File: config.mk
export PLATFORM = ihp-sg13g2
export DESIGN_NAME = apb_master
export DESIGN_NICKNAME = d
export VERILOG_FILES = /design/src/rtl/apb_pkg.sv /design/src/rtl/apb_timeout_counter.sv /design/src/rtl/apb_master.sv
export SDC_FILE = /design/constraint.sdc
export NUM_CORES = 1
export LEC_CHECK = 0
export BUFFER_PORTS_ARGS = -buffer_cell sg13g2_buf_2
export CAP_MARGIN = 40
export CORE_MARGIN = 20
export CORE_UTILIZATION = 28
export CTS_BUF_LIST = sg13g2_buf_4
export DETAILED_ROUTE_END_ITERATION = 8
export PLACE_DENSITY_LB_ADDON = 0.1
export SKIP_LAST_GASP = 1
export SLEW_MARGIN = 20
export SYNTH_ARGS = -nofsm -noshare
export SYNTH_HDL_FRONTEND = slang
export SYNTH_SLANG_ARGS = --single-unit
File: constraint.sdc
create_clock -name PCLK -period 3.7 [get_ports PCLK]
set_clock_uncertainty 0.1 [all_clocks]
set_input_delay 0.74 -clock PCLK [delete_from_list [all_inputs] [get_ports PCLK]]
set_output_delay 0.74 -clock PCLK [all_outputs]
set_load 0.02 [all_outputs]
File: src/rtl/apb_pkg.sv
// Shared APB master types: transfer state encoding, default widths and timeout.
// The counter width helper is sized so a count of TIMEOUT never wraps.
package apb_pkg;

  localparam int DEF_ADDR_WIDTH = 8;
  localparam int DEF_DATA_WIDTH = 32;
  localparam int DEF_TIMEOUT    = 16;

  typedef enum logic [1:0] {
    IDLE   = 2'd0,
    SETUP  = 2'd1,
    ACCESS = 2'd2
  } apb_state_e;

  function automatic int cnt_width(input int limit);
    return (limit < 1) ? 1 : $clog2(limit + 1);
  endfunction

endpackage

File: src/rtl/apb_timeout_counter.sv
// ACCESS wait-state counter: cleared on transfer start, counts PREADY-low cycles.
// Saturates at TIMEOUT-1 and flags expiry; no latency beyond the count register.
module apb_timeout_counter
  import apb_pkg::*;
#(
  parameter int TIMEOUT = DEF_TIMEOUT
) (
  input  logic i_clk,
  input  logic i_rst,
  input  logic i_clear,
  input  logic i_enable,
  output logic o_expired
);

  localparam int            CW    = cnt_width(TIMEOUT);
  localparam logic [CW-1:0] LIMIT = CW'(TIMEOUT - 1);

  logic [CW-1:0] r_cnt;

  always_ff @(posedge i_clk or posedge i_rst) begin
    if (i_rst) begin
      r_cnt <= '0;
    end else if (i_clear) begin
      r_cnt <= '0;
    end else if (i_enable && (r_cnt != LIMIT)) begin
      r_cnt <= r_cnt + CW'(1);
    end
  end

  assign o_expired = (r_cnt == LIMIT);

endmodule

File: src/rtl/apb_master.sv
// Single-outstanding APB master: cmd handshake -> SETUP -> ACCESS -> one-cycle rsp pulse.
// Min 3 cycles handshake-to-rsp; cmd_ready only in IDLE, ACCESS aborts after TIMEOUT waits.
module apb_master
  import apb_pkg::*;
#(
  parameter int ADDR_WIDTH = DEF_ADDR_WIDTH,
  parameter int DATA_WIDTH = DEF_DATA_WIDTH,
  parameter int TIMEOUT    = DEF_TIMEOUT
) (
  input  logic                    PCLK,
  input  logic                    PRESET,
  input  logic                    cmd_valid,
  output logic                    cmd_ready,
  input  logic                    cmd_write,
  input  logic [ADDR_WIDTH-1:0]   cmd_addr,
  input  logic [DATA_WIDTH-1:0]   cmd_wdata,
  input  logic [DATA_WIDTH/8-1:0] cmd_strb,
  output logic                    rsp_valid,
  output logic [DATA_WIDTH-1:0]   rsp_rdata,
  output logic                    rsp_err,
  output logic                    rsp_timeout,
  output logic                    PSEL,
  output logic                    PENABLE,
  output logic                    PWRITE,
  output logic [ADDR_WIDTH-1:0]   PADDR,
  output logic [DATA_WIDTH-1:0]   PWDATA,
  output logic [DATA_WIDTH/8-1:0] PSTRB,
  input  logic [DATA_WIDTH-1:0]   PRDATA,
  input  logic                    PREADY,
  input  logic                    PSLVERR
);

  localparam int SW = DATA_WIDTH / 8;

  apb_state_e r_state;
  apb_state_e w_next;
  logic       w_hs;
  logic       w_done;
  logic       w_abort;
  logic       w_expired;

  logic                  r_pwrite;
  logic [ADDR_WIDTH-1:0] r_paddr;
  logic [DATA_WIDTH-1:0] r_pwdata;
  logic [SW-1:0]         r_pstrb;
  logic                  r_rsp_valid;
  logic [DATA_WIDTH-1:0] r_rsp_rdata;
  logic                  r_rsp_err;
  logic                  r_rsp_timeout;

  always_ff @(posedge PCLK or posedge PRESET) begin
    if (PRESET) begin
      r_state <= IDLE;
    end else begin
      r_state <= w_next;
    end
  end

  always_comb begin
    w_next  = r_state;
    w_hs    = 1'b0;
    w_done  = 1'b0;
    w_abort = 1'b0;
    case (r_state)
      IDLE: begin
        if (cmd_valid) begin
          w_hs   = 1'b1;
          w_next = SETUP;
        end
      end
      SETUP: w_next = ACCESS;
      ACCESS: begin
        // A ready slave wins over expiry on the last permitted cycle.
        if (PREADY) begin
          w_done = 1'b1;
          w_next = IDLE;
        end else if (w_expired) begin
          w_abort = 1'b1;
          w_next  = IDLE;
        end
      end
      default: w_next = IDLE;
    endcase
  end

  always_ff @(posedge PCLK or posedge PRESET) begin
    if (PRESET) begin
      r_pwrite      <= 1'b0;
      r_paddr       <= '0;
      r_pwdata      <= '0;
      r_pstrb       <= '0;
      r_rsp_valid   <= 1'b0;
      r_rsp_rdata   <= '0;
      r_rsp_err     <= 1'b0;
      r_rsp_timeout <= 1'b0;
    end else begin
      r_rsp_valid <= w_done | w_abort;
      if (w_hs) begin
        r_pwrite <= cmd_write;
        r_paddr  <= cmd_addr;
        r_pwdata <= cmd_wdata;
        r_pstrb  <= cmd_write ? cmd_strb : '0;
      end
      if (w_done) begin
        r_rsp_rdata   <= r_pwrite ? '0 : PRDATA;
        r_rsp_err     <= PSLVERR;
        r_rsp_timeout <= 1'b0;
      end else if (w_abort) begin
        r_rsp_rdata   <= '0;
        r_rsp_err     <= 1'b1;
        r_rsp_timeout <= 1'b1;
      end
    end
  end

  apb_timeout_counter #(
    .TIMEOUT (TIMEOUT)
  ) u_timeout (
    .i_clk     (PCLK),
    .i_rst     (PRESET),
    .i_clear   (w_hs),
    .i_enable  ((r_state == ACCESS) && !PREADY),
    .o_expired (w_expired)
  );

  // Bus strobes decode straight from state so an async reset drops them at once.
  assign PSEL        = (r_state != IDLE);
  assign PENABLE     = (r_state == ACCESS);
  assign cmd_ready   = (r_state == IDLE) && !PRESET;
  assign PWRITE      = r_pwrite;
  assign PADDR       = r_paddr;
  assign PWDATA      = r_pwdata;
  assign PSTRB       = r_pstrb;
  assign rsp_valid   = r_rsp_valid;
  assign rsp_rdata   = r_rsp_rdata;
  assign rsp_err     = r_rsp_err;
  assign rsp_timeout = r_rsp_timeout;

endmodule
== Yosys cells after proc, flatten, opt, wreduce, memory -nomap -nowiden ==
Index checks and enable logic that the tools add are counted.
Storage, ports and cells
  register bits after elaboration: 87
  input bits: 82
  logic and storage cells: 48
Cells by class
  add/subtract/negate cells: 1
  equal/unequal tests: 6
  multiplexer cells: 20
  bitwise gates (word level): 1
  reduce and logical (&&, ||, !) cells: 10
Operator list (count)
  32-bit two-way mux: 3
  1-bit two-way mux: 10
  5-bit two-way mux: 2
  2-bit two-way mux: 3
  2-bit case mux with 3 select lines: 1
  2-bit nonzero test: 3
  5-bit by 1-bit adder with 5-bit output, second input constant: 1
  5-bit by 4-bit == test with 1-bit output, second input constant: 1
  5-bit by 4-bit inequality test with 1-bit output, second input constant: 1
  4-bit two-way mux: 1
  1-bit logical AND: 3
  3-bit by 1-bit inequality test with 1-bit output, second input constant: 1
  2-bit by 1-bit == test with 1-bit output, second input constant: 1
  2-bit == test, second input constant: 1
  1-bit logical NOT: 2
  2-bit logical NOT: 1
  2-bit inequality test, second input constant: 1
  2-bit AND reduction: 1
  1-bit OR: 1

== Longest topological paths before layout ==
  word-level depth: 6
  mapped depth: 6
  gate-level depth less buffers: 4

== By module ==
A second synthesis with hierarchy kept.
Unflattened totals
  cells, all modules: 291
  area, all modules: 6586.3 µm²
Modules (own cells, without submodules)
  apb_master: instances 1, cells each 264, area each 6130.9 µm²
  apb_timeout_counter: instances 1, cells each 27, area each 455.4 µm²

== Least setup slack after synthesis ==
No wires, ideal clock.
  kind: in2out
  from: input PRESET
  to: output cmd_ready
  arrival: 886 ps
  slack: 1974 ps
  cell stages on the path: 1
  buffers on the path: 0
  path through: nor2_1
On the way
  cells in the longest elaborated chain, start to end: 2
RTL lines
  start: declaration: RTL line apb_master.sv:11  | input logic PRESET,
  1-bit logical NOT: RTL line apb_master.sv:129  | assign cmd_ready = (r_state == IDLE) && !PRESET;
  1-bit logical AND: RTL line apb_master.sv:129
  end: declaration: RTL line apb_master.sv:13  | output logic cmd_ready,
No other way between the ends.

== Worst setup path in the final report ==
  from: register r_state[1]
  to: register r_rsp_rdata[21] (netlist: rsp_rdata[21])
On the way
  cells in the longest elaborated chain, start to end: 3
  elaborated cells between the ends (all ways): 5
  those cells by class: 1 x eq/ne; 3 x mux; 1 x reduce/logical
RTL lines
  start: declaration: RTL line apb_master.sv:35  | apb_state_e r_state;
  start signal: assignment: RTL line apb_master.sv:55  | r_state <= w_next;
  2-bit == test (*): RTL line apb_master.sv:64  | case (r_state)
  1-bit two-way mux: RTL line apb_master.sv:64
  32-bit two-way mux or 2-bit nonzero test (tied branches)
  end signal: assignment: RTL line apb_master.sv:105  | r_rsp_rdata <= r_pwrite ? '0 : PRDATA;
  end: declaration: RTL line apb_master.sv:47  | logic [DATA_WIDTH-1:0] r_rsp_rdata;
Mark *: on every way between the ends. The rest lies on a longest branch, timed or not.
A chain may end at the register's enable or synchronous reset.

==> results.yml <==
sta:
  tns_ns: 0
  rsz0062_at_grt: "no"
  min_period_over_period_pct: 50.96
  max_freq_mhz: 530.4
  slew_headroom_pct: 89.84
  fin_crit_ns: 1.885
  hold_viol_final: 0
  worst_slew_pin_slew_ns: 0.2547
  slew_violations: 0
  fin_ws_ns: 1.815
  drv_fanout: 1
  setup_viol: 0
cts:
  ctsResizeCount: 0
  clkLatencyLatePin_ns: 0.30
  post-cts-setup-buffers: 0
  cts_root_buf: "buf_4"
  clk_pin_slew_worst_paths_ns: 0.05
  cts_max_path_buffers: 2
  numCtsBuffers: 17
  cts_tree: "built"
  clock_sinks: 87
  h-tree-depth: 4
  cts_hold_buf: 0
cells_and_area:
  nNetsFinal: 589
  fin_area_sq_mm: 0.008531
  drive_above_1_share_pct: 35.60
  antenna_cells: 0
  areaGrowthSynthToFinish_pct: 27.77
  fin_cells: 514
critical_path:
  worst_ep_arrival_time_ns: 1.95
  path_max_fanout: 8
  cp-start-kind: "flop"
  cp-end-kind: "flop"
  required_ns: 3.76
  criticalPathCategory: "reg -> reg"
floorplanning:
  dieWidth_um: 194.4
  ios: 165
  rows: 40
  start_util_pct: 28.66
  dieArea_sq_mm: 0.03780
  fp.coreArea_sq_mm: 0.02330
  die_y_um: 194.4
  tap_cells: 0
hold_path:
  hp-class: "reg -> reg"
synthesis:
  yosysSeqAreaShare_pct: 63.83
  postSynthCellCount: 303
  synthFlopType: "dfrbpq_1"
  synthTopCellsByArea: "dfrbpq_1 (64%), mux2_1 (12%), nand4_1 (5.4%)"
  synth_top_cell_area_share_pct: 63.83
  yosys_warnings: 1
  synth_area_per_cell_sq_um: 22.04
  post-synth-top-count-cell: "dfrbpq_1"
  yosysTopAreaCell: "dfrbpq_1"
  synth_top_cells_by_count: "dfrbpq_1 (87), mux2_1 (45), nand2_1 (36), nand4_1 (33), o21ai_1 (32)"
  synthesis.nets: 385
  yosysUniqueCellTypes: 25
  netlist_area_sq_mm: 0.006677
  ys_seq_elements: 87
drt:
  wl_per_cell_um: 31.80
  drc: 0
  wl_mm: 16.35
  vias: 3000
  first_iter_violations: 155
  dr.pass1.iters: 4
  vias_per_cell: 5.837
  postRouteAntennaNets: 0
power_and_ir_drop:
  peakVddDrop_uv: 1543
  p_leak_nw: 956.9
  finalPower_w: 0.003434
  power_density_mw_per_mm2: 402.6
global_routing:
  antenna_found_initial: 0
  first_global_vias: 3441
  grt_max_degree: 17
  grt_pass1_wl_mm: 24.56
  grt.total_usage_pct: 5.891
  grt_remaining_overflow: 0
outcome:
  status: "finished with violations"
  violations: "max-fanout violations"
placement:
  placed_cell_area_sq_mm: 0.008236
  routabilityCongestion: 0.5765
  numPortBuffers: 164
  placed_cells: 488
  place_hpwl_mm: 13.21
  place_ws_ns: 1.595
job:
  drv_cap: 0
-- layout make-up --
type / count / area (sq um)
clock buffers: 17 / 246.8
clock inverters: 9 / 48.99
repair buffers: 209 / 1814
inverters: 10 / 54.43
flip-flops and latches: 87 / 4262
fillers: 1531 / 14770
multi-input cells: 182 / 2105
-- logic make-up after synthesis --
family / synth area share [%]
buf+inv: 4.647
mux: 12.23
flops: 63.83
compound gates: 6.114
simple gates: 13.18
-- per-layer routing --
layer,up-vias,track usage [%],wire length (um)
Metal1,1565,-,-
Metal2,1381,13.24,7973
Metal3,54,10.57,8152
Metal4,0,0,220
Metal5,-,0,0
-- power by group --
group | switching (W) | total (W) | internal (W)
Clock | 0.000215 | 0.000391 | 0.000175
Combinational | 0.000593 | 0.00107 | 0.000478
Sequential | 0.000143 | 0.00197 | 0.00183
-- path summary, 6_finish.rpt --
path | from | to | slack, ns | cells past startpoint
min | rsp_rdata[14]$_DFFE_PP0P_ | rsp_rdata[14]$_DFFE_PP0P_ | 0.20 | 2
max reg2reg | r_state[1]$_DFFE_PP0P_ | rsp_rdata[21]$_DFFE_PP0P_ | 1.81 | 9
min reg2reg | rsp_rdata[14]$_DFFE_PP0P_ | rsp_rdata[14]$_DFFE_PP0P_ | 0.20 | 2
min in group asynchronous | PRESET | r_state[1]$_DFFE_PP0P_ | 0.70 | 2
max | r_state[1]$_DFFE_PP0P_ | rsp_rdata[21]$_DFFE_PP0P_ | 1.81 | 9
max in group asynchronous | PRESET | rsp_rdata[2]$_DFFE_PP0P_ | 2.09 | 5
-- worst max-delay path: stages (launching register included) --
cell and delay [ns]:
dfrbpq_1 0.22, nand2b_1 0.21, inv_1 0.08, buf_1 0.17, buf_1 0.22, buf_1 0.18
buf_1 0.18, buf_1 0.19, nand4_1 0.15, o21ai_1 0.06
-- placed cells by master (no fill, tap or decap), drive strengths merged, types with 5 or more instances in the layout --
cell    instances
and2            5
nand2          36
nand4          33
inv            19
dfrbpq         87
mux2           45
buf           226
o21ai          32
-- stage by stage --
step / utilization (%) / hold slack [ns]
floorplan: - / 0.1913
global placement: 35.35 / 0.1839
detailed placement: 35.35 / 0.1861
CTS: 36.62 / 0.2005
global route: 36.62 / 0.2163
finish: 36.62 / 0.1965
-- sequential cells by signal, indices dropped and copies added (netlist names) --
signal and flops:
rsp_err 1, PWRITE 1, PWDATA 32, rsp_timeout 1, PADDR 8, rsp_rdata 32, rsp_valid 1, r_state 2
PSTRB 4, u_timeout.r_cnt 5
Power figures use the tool's default switching activity.
